--- src/rtl/gen_transpose_sched.sv ---
// Row-in / column-out transpose sequencer: fills a NUM x WID bit matrix, then drains WID columns.
// Latency: first column is valid the cycle after the block-ending row accept.
// Backpressure: columns hold while out_ready=0; in_ready stays low for the whole drain.
module gen_transpose_sched #(
   parameter int NUM = 8,
   parameter int WID = 6
) (
   input  logic           clock,
   input  logic           rst,
   input  logic [WID-1:0] in_data,
   input  logic           in_valid,
   input  logic           in_last,
   output logic           in_ready,
   input  logic           rev_en,
   output logic [NUM-1:0] out_data,
   output logic           out_valid,
   output logic           out_last,
   input  logic           out_ready,
   output logic           busy,
   output logic           len_err
);
   localparam int RW = $clog2(NUM + 1);
   localparam int CW = $clog2(WID);

   typedef enum logic [1:0] {S_IDLE, S_FILL, S_DRAIN} state_t;

   state_t         r_state;
   logic [WID-1:0] r_mat [NUM];
   logic [NUM-1:0] r_mask;
   logic [RW-1:0]  r_row_cnt;
   logic [CW-1:0]  r_col_cnt;
   logic           r_rev;
   logic           r_in_rdy;
   logic           r_out_vld;
   logic           r_out_last;
   logic [NUM-1:0] r_out_dat;
   logic           r_busy;
   logic           r_len_err;

   logic           w_acc;
   logic           w_rev;
   logic           w_end_row;
   logic           w_col_acc;
   logic [RW-1:0]  w_wr_idx;
   logic [NUM-1:0] w_wr_hit;
   logic [WID-1:0] w_eff [NUM];
   logic [CW-1:0]  w_col_sel;
   logic [NUM-1:0] w_col;

   assign w_acc     = in_valid & r_in_rdy;
   assign w_wr_idx  = (r_state == S_IDLE) ? '0 : r_row_cnt;
   assign w_rev     = (r_state == S_IDLE) ? rev_en : r_rev;
   assign w_end_row = (r_row_cnt == RW'(NUM - 1));
   assign w_col_acc = r_out_vld & out_ready;
   assign w_col_sel = (r_state == S_DRAIN) ? r_col_cnt + CW'(1) : '0;

   // Effective matrix includes the row being written this cycle, so column 0
   // can be registered on the same edge that accepts the final row.
   always_comb begin
      for (int r = 0; r < NUM; r++) begin
         w_wr_hit[r] = w_acc && (w_wr_idx == RW'(r));
         w_eff[r]    = w_wr_hit[r] ? in_data : (r_mask[r] ? r_mat[r] : '0);
      end
      for (int r = 0; r < NUM; r++) begin
         w_col[r] = w_rev ? w_eff[NUM-1-r][w_col_sel] : w_eff[r][w_col_sel];
      end
   end

   always_ff @(posedge clock) begin
      for (int r = 0; r < NUM; r++) begin
         if (w_wr_hit[r]) r_mat[r] <= in_data;
      end
   end

   always_ff @(posedge clock or posedge rst) begin
      if (rst) begin
         r_state    <= S_IDLE;
         r_mask     <= '0;
         r_row_cnt  <= '0;
         r_col_cnt  <= '0;
         r_rev      <= 1'b0;
         r_in_rdy   <= 1'b1;
         r_out_vld  <= 1'b0;
         r_out_last <= 1'b0;
         r_out_dat  <= '0;
         r_busy     <= 1'b0;
         r_len_err  <= 1'b0;
      end else begin
         r_len_err <= 1'b0;
         r_mask    <= r_mask | w_wr_hit;
         case (r_state)
            S_IDLE: begin
               if (w_acc) begin
                  r_row_cnt <= RW'(1);
                  r_rev     <= rev_en;
                  r_busy    <= 1'b1;
                  if (in_last) begin
                     r_state    <= S_DRAIN;
                     r_in_rdy   <= 1'b0;
                     r_out_dat  <= w_col;
                     r_out_vld  <= 1'b1;
                     r_out_last <= 1'b0;
                     r_col_cnt  <= '0;
                  end else begin
                     r_state <= S_FILL;
                  end
               end
            end
            S_FILL: begin
               if (w_acc) begin
                  r_row_cnt <= r_row_cnt + RW'(1);
                  if (in_last || w_end_row) begin
                     r_state    <= S_DRAIN;
                     r_in_rdy   <= 1'b0;
                     r_out_dat  <= w_col;
                     r_out_vld  <= 1'b1;
                     r_out_last <= 1'b0;
                     r_col_cnt  <= '0;
                     r_len_err  <= w_end_row & ~in_last;
                  end
               end
            end
            S_DRAIN: begin
               if (w_col_acc) begin
                  if (r_col_cnt == CW'(WID - 1)) begin
                     r_state    <= S_IDLE;
                     r_in_rdy   <= 1'b1;
                     r_busy     <= 1'b0;
                     r_out_vld  <= 1'b0;
                     r_out_last <= 1'b0;
                     r_out_dat  <= '0;
                     r_row_cnt  <= '0;
                     r_col_cnt  <= '0;
                     r_rev      <= 1'b0;
                     r_mask     <= '0;
                  end else begin
                     r_col_cnt  <= r_col_cnt + CW'(1);
                     r_out_dat  <= w_col;
                     r_out_last <= (r_col_cnt == CW'(WID - 2));
                  end
               end
            end
            default: r_state <= S_IDLE;
         endcase
      end
   end

   assign in_ready  = r_in_rdy;
   assign out_data  = r_out_dat;
   assign out_valid = r_out_vld;
   assign out_last  = r_out_last;
   assign busy      = r_busy;
   assign len_err   = r_len_err;

endmodule
--- config.mk ---
export PLATFORM = ihp-sg13g2
export DESIGN_NAME = gen_transpose_sched
export DESIGN_NICKNAME = d
export VERILOG_FILES = /design/src/rtl/gen_transpose_sched.sv
export SDC_FILE = /design/constraint.sdc
export NUM_CORES = 1
export LEC_CHECK = 0
export ABC_CLOCK_PERIOD_IN_PS = 2600
export BUFFER_PORTS_ARGS = -buffer_cell sg13g2_buf_2
export CAP_MARGIN = 40
export CELL_PAD_IN_SITES_DETAIL_PLACEMENT = 0
export CELL_PAD_IN_SITES_GLOBAL_PLACEMENT = 1
export CORE_MARGIN = 25
export CORE_UTILIZATION = 45
export CTS_CLUSTER_DIAMETER = 50
export DETAILED_ROUTE_END_ITERATION = 10
export PLACE_DENSITY_LB_ADDON = 0.1
export REMOVE_ABC_BUFFERS = 1
export SLEW_MARGIN = 20
export SYNTH_ARGS = -nofsm -noshare
export SYNTH_HDL_FRONTEND = slang
export SYNTH_SLANG_ARGS = --single-unit
--- constraint.sdc ---
create_clock -name clock -period 2.6 [get_ports clock]
set_input_delay 0.13 -clock clock [delete_from_list [all_inputs] [get_ports clock]]
set_output_delay 0.13 -clock clock [all_outputs]
set_load 0.05 [all_outputs]
==> impl_results.md, run 1 <==
* Num CTS Buffers at 17
* Failing checks: fanout limit
* Well Taps at 0
* Die H at 182 µm
* Clock slew at reported path FFs at 0.03 ns
* First-pass iteration count of the detailed router at 4
* Max-Cap Viols at 0
* Reg2reg start: r_row_cnt[0]$_DFFE_PP0P_
* Area Overhead vs Synth at 9.13%
* Yosys warns at 1
* Routed WL at 15500 µm
* Crit. End Element: register
* Compound-cell area share of the yosys netlist at 0.133
* Largest net degree at the start of global routing at 17
* Total core area at 16800 µm²
* Critical path launch point type: register
* Worst hold start: in_data[0]
* Synth top area share at 0.494
* Max_slew headroom at 0.743
* R2R setup slack at 0.78 ns
* ANT cells at 0
* Hold Violations, Final at 0
* First-pass GRT wire length at 24200 µm
* Critical Path Max Stage Delay at 0.34 ns
* DRT antenna net count at 0
* Vias at 3398
* Area contributors post-synth: dfrbpq_1 (49%), mux2_1 (9.0%), o21ai_1 (7.3%)
* HPWL after DPL at 12000 µm
* Routed vias/inst at 6.47
* Port Buffer Count at 24
* VDD IR max at 5580 µV
* Most used cell, CP: buf_1
* Fillers at 989
* Crit path kind: register to register
* Fin cells at 525
* CP max FO at 8
* Mapped cell area at 7830 µm²
* Hold EP: r_mat[1][12]$_DFFE_PP_
* Syn avg cell area at 17.7 µm²
* Clock buffer depth at 2
* Rows at 34
* Proportion of synthesized area in mux cells at 0.122
* PD cells at 296 nW/µm²
* Drc violations at 0
* Area post-placement at 8110 µm²
* IO Pins at 25
* FMAX at 551 MHz
* Pins Over Slew Limit at 0
* Setup TNS Final at 0 ns
* Post-synthesis register bit count at 79
* Wire per inst at 29.4 µm
* Placed cells at 505
* Die ar. at 33100 µm²
* GRT Total Usage at 0.0647
* Pleak at 0.554 µW
* Fin nets at 538
* Initial antenna violation count at 0
* Synth top cells by count: dfrbpq_1 (79), o21ai_1 (63), nand2_1 (43)
* Main synth FF type: dfrbpq_1
* Simple-gate area share of the yosys netlist at 0.165
* Worst EP arrival at 2.04 ns
* R2R depth at 9
* Root buffer cell: buf_4
* Max-fanout violation count at 1
* Cell Chain, Critical Path: buf_1, and2_1, nand4_1, buf_1, mux4_1, nor2_1, nor4_1, a22oi_1, nand2_1
* Slowest stage cell, crit path: nand4_1
* Worst R2R End: out_data[3]$_DFFE_PP0P_
* Combinational family with the most area after synthesis: simple AND/OR/NAND/NOR gates
* Worst min path class: primary input to register
* WP data required at 2.82 ns
* Minimum clock period at 1.82 ns
* CTS sink cnt at 79
* Cts repair resizes at 0
* Area leader, netlist: dfrbpq_1
* Count leader, synth: dfrbpq_1
* Grt total ovfl at 0
* Initial DRC Count at 216
* Xor/xnor share of the synthesized area at 0.00371
* Post-synth cell types at 37
* Starting density of the core at 0.465
* Final worst-path cycle share at 0.698
* Status: finished, violations left
* Hold depth at 3
* Final instance area at 8540 µm²
* Register area share after synthesis at 0.494
* Die width at 182 µm
* RSZ-0062 raised after global routing: false
* Clk_skew at 0.0126 ns
* Worst-margin pin slew at 0.644 ns
* # setup viols final at 0
* Vias in the first global route at 3598
* TritonCTS clock tree: done
* Layout cell share with drive strength beyond 1 at 0.103
* H-tree levels at 4
* Post-Synthesis Cells at 443
* Worst-skew pair later-pin latency at 0.34 ns
* Placer congestion estimate at 0.497
## layout make-up
cell class | instances | area (µm²) | share of cell area
Tie cell | 48 | 348 | 0.0408
Clock inverter | 1 | 5.44 | 0.000637
Clock buffer | 17 | 392 | 0.0459
Timing Repair Buffer | 57 | 475 | 0.0556
Sequential cell | 79 | 3870 | 0.453
Inverter | 24 | 134 | 0.0157
Multi-Input combinational cell | 299 | 3320 | 0.388
## layer usage
layer | GRT usage | up-vias | wire length, µm
Metal1 | - | 1732 | -
Metal2 | 0.153 | 1611 | 7650
Metal3 | 0.109 | 55 | 7420
Metal4 | 0.000538 | 0 | 387
Metal5 | 0 | - | 0
## cell usage in the layout (no fill, tap or decap), types with 4 or more instances in the layout
cell type,synthesis,final
dfrbpq_1,79,79
o21ai_1,63,63
tiehi,1,48
nand2_1,43,43
mux2_1,39,39
buf_1,14,31
nor2_1,29,29
buf_2,8,24
inv_1,22,23
a21oi_1,19,19
buf_8,7,16
a22oi_1,13,13
nand3_1,11,11
nor4_1,10,10
nand2b_1,8,8
nor3_1,8,8
a221oi_1,7,7
and2_1,6,6
mux4_1,6,6
nor2b_1,6,6
a21o_1,4,4
## cell families (layout without fill, tap and decap cells)
logic type	Yosys count	count (layout)
other cells	1	48
xor+xnor	2	2
mux	46	46
buf+inv	64	99
flops	79	79
compound gates	106	106
simple gates	145	145
## stage by stage
step / setup WS [ns] / total power [µW] / hold slack, ns / util
3_5_place_dp: 0.826 / 1760 / 0.272 / 0.482
3_3_place_gp: 0.834 / 1760 / 0.271 / 0.482
4_1_cts: 0.803 / 2550 / 0.00371 / 0.506
2_1_floorplan: 0.940 / 1730 / 0.191 / -
6_report: 0.784 / 2530 / 0.0190 / 0.507
5_1_grt: 0.639 / 2610 / 0.00324 / 0.507
## power by group
part / internal, µW / switching, µW
logic: 31.6 / 49.5
registers: 1660 / 11.6
clock network: 465 / 316
## worst max-delay path: cells and delay by family, from the launching register on
family / cells / cell delay, ns
and+or+nand+nor: 5 / 0.84
buffers and inverters: 2 / 0.38
DFF: 1 / 0.20
muxes: 1 / 0.14
AOI/OAI and AO/OA: 1 / 0.14
## worst max-delay path by stage
stage / start / endpoint / slack [ns] / cells past startpoint
final: r_row_cnt[0]$_DFFE_PP0P_ / out_data[3]$_DFFE_PP0P_ / 0.78 / 9
after global routing: r_row_cnt[0]$_DFFE_PP0P_ / out_data[3]$_DFFE_PP0P_ / 0.64 / 9
after CTS: r_row_cnt[0]$_DFFE_PP0P_ / out_data[4]$_DFFE_PP0P_ / 0.80 / 9
after detailed placement: r_row_cnt[0]$_DFFE_PP0P_ / out_data[4]$_DFFE_PP0P_ / 0.83 / 9
after global placement: in_ready$_DFFE_PP1P_ / out_data[0]$_DFFE_PP0P_ / 0.83 / 6
after floorplan: r_state[0]$_DFFE_PP0P_ / out_data[3]$_DFFE_PP0P_ / 0.94 / 7
## state kept, by name (all words and copies together) (netlist names)
signal and count:
out_valid 1, r_mat 48, r_rev 1, out_data 8
r_row_cnt 4, busy 1, r_mask 8, r_state 2
len_err 1, in_ready 1, r_col_cnt 3, out_last 1
## repair_timing
action,in CTS,in global routing
hold buffers,1,1
endpoints found under the hold margin,1,2
setup buffers,0,0
(Power assumes the default switching activity.)
==> inputs of run 2 (changes only) <==
ABC_CLOCK_PERIOD_IN_PS = 1580   (was 2600)
clock period = 1.58 ns   (was 2.6 ns; I/O delays follow)
==> run 2 against run 1 <==
Net effect: the run still ends with fanout limit unresolved; worst hold slack gained 0.0035 ns; power grew 65%; critical path type unchanged; combinational power grew 76%; clock skew shrank 0.0076 ns; non-clock buffer count grew 46; largest cell class unchanged; global-route usage grew 0.22 points.
==> impl_results.md, run 2 (same netlist as run 1, synthesis figures left out) <==
* Max-fanout violation count at 1 (unchanged)
* First-pass GRT wire length at 24900 µm (+2.8%)
* Die width at 182 µm (unchanged)
* Area Overhead vs Synth at 14.5%
* Hold depth at 2 (-1)
* Worst Path Buf+Inv at 1 (-1)
* Worst hold start: in_data[5]
* VDD IR max at 8550 µV (+53%)
* Crit path kind: register to register
* Fillers at 931 (-5.9%)
* Most used cell, CP: a22oi_1
* Status: finished, violations left
* Pleak at 0.541 µW (-2.5%)
* Failing checks: fanout limit
* # setup viols final at 0 (unchanged)
* Worst min path class: primary input to register
* GRT Total Usage at 0.0669 (+0.00224)
* WP data required at 1.79 ns (-1.03 ns)
* Final worst slack at 0.102 ns (-0.682 ns)
* Well Taps at 0 (unchanged)
* TritonCTS clock tree: done
* FMAX at 677 MHz (+23%)
* Hold EP: r_mat[1][17]$_DFFE_PP_
* Hold_ws at 0.0224 ns (+0.00346 ns)
* Largest net degree at the start of global routing at 17 (unchanged)
* Pins Over Slew Limit at 0 (unchanged)
* CTS sink cnt at 79 (unchanged)
* Largest register FFs at 48 (unchanged)
* Grt total ovfl at 0 (unchanged)
* H-tree levels at 4 (unchanged)
* Worst EP arrival at 1.69 ns (-0.35 ns)
* IO Pins at 25 (unchanged)
* Metal3 routed WL at 7770 µm (+4.7%)
* Clock buffer depth at 2 (unchanged)
* Max-Cap Viols at 0 (unchanged)
* Port Buffer Count at 24 (unchanged)
* Worst R2R End: out_data[6]$_DFFE_PP0P_
* Hold Violations, Final at 0 (unchanged)
* Reg2reg start: r_col_cnt[1]$_DFFE_PP0P_
* WL Metal2 at 7440 µm (-2.7%)
* Drc violations at 0 (unchanged)
* Vias in the first global route at 3695 (+2.7%)
* Routed vias/inst at 6.26 (-3.2%)
* R2R setup slack at 0.10 ns (-0.68 ns)
* Area post-placement at 8370 µm² (+3.2%)
* Layout cell share with drive strength beyond 1 at 0.130 (+0.0267)
* Critical path origin: r_col_cnt[1]$_DFFE_PP0P_
* Clock slew at reported path FFs at 0.03 ns (about the same)
* Die H at 182 µm (unchanged)
* Commonest cells after routing, fill and taps aside: dfrbpq_1 (77), o21ai_1 (63), buf_1 (60)
* Placer congestion estimate at 0.505 (+1.6%)
* Crit. End Element: register
* Worst-skew pair later-pin latency at 0.33 ns (about the same)
* Largest Register: r_mat
* Num CTS Buffers at 17 (unchanged)
* Worst slack, placed at 0.0239 ns (-0.802 ns)
* Fin nets at 584 (+8.6%)
* R2R depth at 8 (-1)
* Final instance area at 8960 µm² (+4.9%)
* Die ar. at 33100 µm² (unchanged)
* Final Util at 0.532 (+0.0250)
* Minimum clock period at 1.48 ns (-0.338 ns)
* Critical path launch point type: register
* HPWL after DPL at 12500 µm (+4.4%)
* First-pass iteration count of the detailed router at 4 (unchanged)
* PD cells at 466 nW/µm² (+57%)
* Slowest stage cell, crit path: mux4_1
* Final worst-path cycle share at 0.935 (+0.237)
* Total core area at 16800 µm² (unchanged)
* Routed wl Metal4 at 822 µm (+110%)
* DRT antenna net count at 0 (unchanged)
* Most common cell after layout, fill and taps aside: dfrbpq_1
* Top Layer Used: Metal5
* Critical Path Max Stage Delay at 0.26 ns (-0.08 ns)
* Initial DRC Count at 205 (-5.1%)
* Clk_skew at 0.00503 ns (-0.00761 ns)
* Pwr Total at 4180 µW (+65%)
* Starting density of the core at 0.465 (unchanged)
* Max_slew headroom at 0.888 (+0.145)
* Worst-margin pin slew at 0.280 ns (-0.364 ns)
* Cell Chain, Critical Path: buf_1, nor2b_1, a22oi_1, nor2_1, a221oi_1, mux4_1, a22oi_1, o21ai_1
* Vias at 3577 (+5.3%)
* Wire per inst at 28.1 µm (-4.5%)
* ANT cells at 0 (unchanged)
* Initial antenna violation count at 0 (unchanged)
* Routed WL at 16100 µm (+3.9%)
* Rows at 34 (unchanged)
* Cell family with most CP delay: simple AND/OR/NAND/NOR gates
* CP max FO at 6 (-2)
* Root buffer cell: buf_4
run 2: cell count changes in the layout (fill, tap and decap cells not counted), moves of 2 or more:
cell	previous run	this run
dfrbpq_2	0	2
dfrbpq_1	79	77
buf_2	24	35
buf_1	31	60
dlygate4sd3_1	2	5
buf_4	1	4
run 2: how the worst max path moves through the flow:
stage	end	slack, ns	cells after the start
6_report	out_data[6]$_DFFE_PP0P_	0.10	8
5_1_grt	out_data[7]$_DFFE_PP0P_	-0.003	8
4_1_cts	out_data[7]$_DFFE_PP0P_	0.02	8
3_5_place_dp	out_data[6]$_DFFE_PP0P_	0.02	8
3_3_place_gp	out_data[6]$_DFFE_PP0P_	0.04	8
2_1_floorplan	out_data[3]$_DFFE_PP0P_	-0.08	7
run 2: final cells by class:
type	count	area [µm²]	area share
sequential	79	3870	0.432
clock inverter	1	5.44	0.000607
inverter	24	134	0.0150
tie	48	348	0.0389
multi-input combinational	299	3330	0.372
clock buffer	17	392	0.0437
timing repair buffer	103	878	0.0980
run 2: repair_timing:
action / in CTS / in global routing
cloned: 0 / 0
hold buffers: 5 / 0
hold endpoints to repair: 8 / 0
resized for setup: 1 / 12
setup endpoints to repair: 2 / 10
setup buffers: 1 / 8
pin swaps: 1 / 5
run 2: stage by stage:
stage | setup TNS, ns | instances
global route | -0.00532 | 571
finish | 0 | 571
CTS | 0 | 563
global placement | 0 | 539
floorplan | -0.159 | 450
detailed placement | 0 | 539
run 2: metal layers:
| layer | track usage | up-vias |
|---|---|---|
| Metal5 | 0 | - |
| Metal4 | 0.00121 | 2 |
| Metal3 | 0.115 | 90 |
| Metal2 | 0.155 | 1660 |
| Metal1 | - | 1825 |
run 2: where the power goes:
part           internal (µW)  total (µW)  switching [µW]
sequential              2730        2750            18.1
combinational           58.9         143            84.0
clock                    764        1290             527
total                   3550        4180             629
==> inputs of run 3 (changes only) <==
RECOVER_POWER = 25   (was not set)
==> run 3 against run 2 <==
Net effect: the run still ends with fanout limit unresolved; register-to-register slack is essentially flat; clock power barely moved; first-iteration DRC count did not move; final cell count is the same; power hardly changed; sequential power about the same; sequential cell count stayed put; maximum frequency hardly changed; largest cell class unchanged; largest power group unchanged.
==> impl_results.md, run 3 (same netlist as run 1, synthesis figures left out) <==
* WP data required at 1.79 ns (about the same)
* Hold_ws at 0.0224 ns (+0.0000136 ns)
* Largest net degree at the start of global routing at 17 (unchanged)
* Die ar. at 33100 µm² (unchanged)
* HPWL after DPL at 12500 µm (unchanged)
* IO Pins at 25 (unchanged)
* Pins Over Slew Limit at 0 (unchanged)
* Placed cells at 539 (unchanged)
* Rows at 34 (unchanged)
* Pleak at 0.540 µW (about the same)
* Crit. End Element: register
* Crit path kind: register to register
* Fin nets at 584 (unchanged)
* Max-Cap Viols at 0 (unchanged)
* Most common cell after layout, fill and taps aside: dfrbpq_1
* Worst-margin pin slew at 0.280 ns (-0.0000200 ns)
* Failing checks: fanout limit
* Clock buffer depth at 2 (unchanged)
* Vias in the first global route at 3695 (unchanged)
* Largest Register: r_mat
* Die H at 182 µm (unchanged)
* Critical path launch point type: register
* Final instance area at 8960 µm² (about the same)
* Initial DRC Count at 205 (unchanged)
* Root buffer cell: buf_4
* TritonCTS clock tree: done
* Area of the multi-input gates at 3330 µm² (unchanged)
* Area Overhead vs Synth at 14.5% (about the same)
* FMAX at 677 MHz (about the same)
* FF+latch area at 3870 µm² (unchanged)
* Final Util at 0.532 (about the same)
* Minimum clock period at 1.48 ns (-0.000819 ns)
* VDD IR max at 8550 µV (about the same)
* Fillers at 932 (+0.11%)
* Vias at 3580 (+0.084%)
* Well Taps at 0 (unchanged)
* DRT antenna net count at 0 (unchanged)
* CTS sink cnt at 79 (unchanged)
* # setup viols final at 0 (unchanged)
* Die width at 182 µm (unchanged)
* H-tree levels at 4 (unchanged)
* Max-fanout violation count at 1 (unchanged)
* Grt total ovfl at 0 (unchanged)
* Wire per inst at 28.1 µm (about the same)
* Worst-skew pair later-pin latency at 0.33 ns (about the same)
* Max_slew headroom at 0.888 (about the same)
* First-pass GRT wire length at 24900 µm (unchanged)
* Final worst-path cycle share at 0.935 (about the same)
* Port Buffer Count at 24 (unchanged)
* Num CTS Buffers at 17 (unchanged)
* Total core area at 16800 µm² (unchanged)
* Layout cell share with drive strength beyond 1 at 0.128 (-0.00175)
* First-pass iteration count of the detailed router at 4 (unchanged)
* Initial antenna violation count at 0 (unchanged)
* Worst EP arrival at 1.69 ns (about the same)
* Largest register FFs at 48 (unchanged)
* Drc violations at 0 (unchanged)
* Worst min path class: primary input to register
* GRT Total Usage at 0.0669 (unchanged)
* PD cells at 466 nW/µm² (about the same)
* Clock slew at reported path FFs at 0.03 ns (about the same)
* Status: finished, violations left
* Routed vias/inst at 6.27 (about the same)
* Area post-placement at 8370 µm² (unchanged)
* Fin cells at 571 (unchanged)
* Commonest cells after routing, fill and taps aside: dfrbpq_1 (77), o21ai_1 (63), buf_1 (61)
* Placer congestion estimate at 0.505 (unchanged)
* Clk_skew at 0.00503 ns (-0.000000330 ns)
* ANT cells at 0 (unchanged)
* Hold Violations, Final at 0 (unchanged)
* CP max FO at 6 (unchanged)
* Routed WL at 16100 µm (about the same)
* Starting density of the core at 0.465 (unchanged)
[run 3: stage by stage]
step                      total power [µW]  TNS (ns)  worst slack, ns
after global routing                  4310  -0.00532         -0.00346
final                                 4180         0            0.103
after detailed placement              2900         0           0.0239
after floorplan                       2840    -0.159          -0.0803
after global placement                2900         0           0.0449
after CTS                             4220         0           0.0166
[run 3: repair_timing]
action,in CTS,in global routing
hold buffers,5,0
pin swaps,1,5
endpoints found under the hold margin,8,0
setup buffers,1,8
resized for setup,1,12
endpoints found under the setup margin,2,10
[run 3: cell type report]
class	instances	share of cell area
flip-flops and latches	79	0.432
multi-input cells	299	0.372
repair buffers	103	0.0978
clock buffers	17	0.0437
tie cells	48	0.0389
inverters	24	0.0150
clock inverters	1	0.000607
[run 3: power by group]
group | internal (µW) | total (µW) | switching [µW]
Sequential | 2730 | 2750 | 18.1
Combinational | 58.6 | 143 | 83.9
Clock | 764 | 1290 | 527
Total | 3550 | 4180 | 629
[run 3: worst max-delay path: stages (launching register included)]
cell      delay (ns)
dfrbpq_1        0.24
nand2b_1        0.14
buf_2           0.13
buf_1           0.15
nor2_1          0.12
mux2_1          0.15
nor4_1          0.16
buf_1           0.14
a22oi_1         0.10
nand2_1         0.05
[run 3: worst paths after layout]
check                                  startpoint                      end  slack (ns)  cells after the start
min in group asynchronous                     rst  out_data[5]$_DFFE_PP0P_        0.11                      2
max in group asynchronous                     rst   r_state[0]$_DFFE_PP0P_        1.00                      4
min reg2reg                  out_last$_DFFE_PP0P_     out_last$_DFFE_PP0P_        0.28                      2
min                                    in_data[5]   r_mat[1][17]$_DFFE_PP_        0.02                      2
max reg2reg                r_state[0]$_DFFE_PP0P_  out_data[4]$_DFFE_PP0P_        0.10                      9
max                        r_state[0]$_DFFE_PP0P_  out_data[4]$_DFFE_PP0P_        0.10                      9
[run 3: metal layers]
layer / global-route usage / vias up / routed length [µm]
Metal1: - / 1827 / -
Metal2: 0.155 / 1664 / 7440
Metal3: 0.115 / 87 / 7790
Metal4: 0.00121 / 2 / 808
Metal5: 0 / - / 21
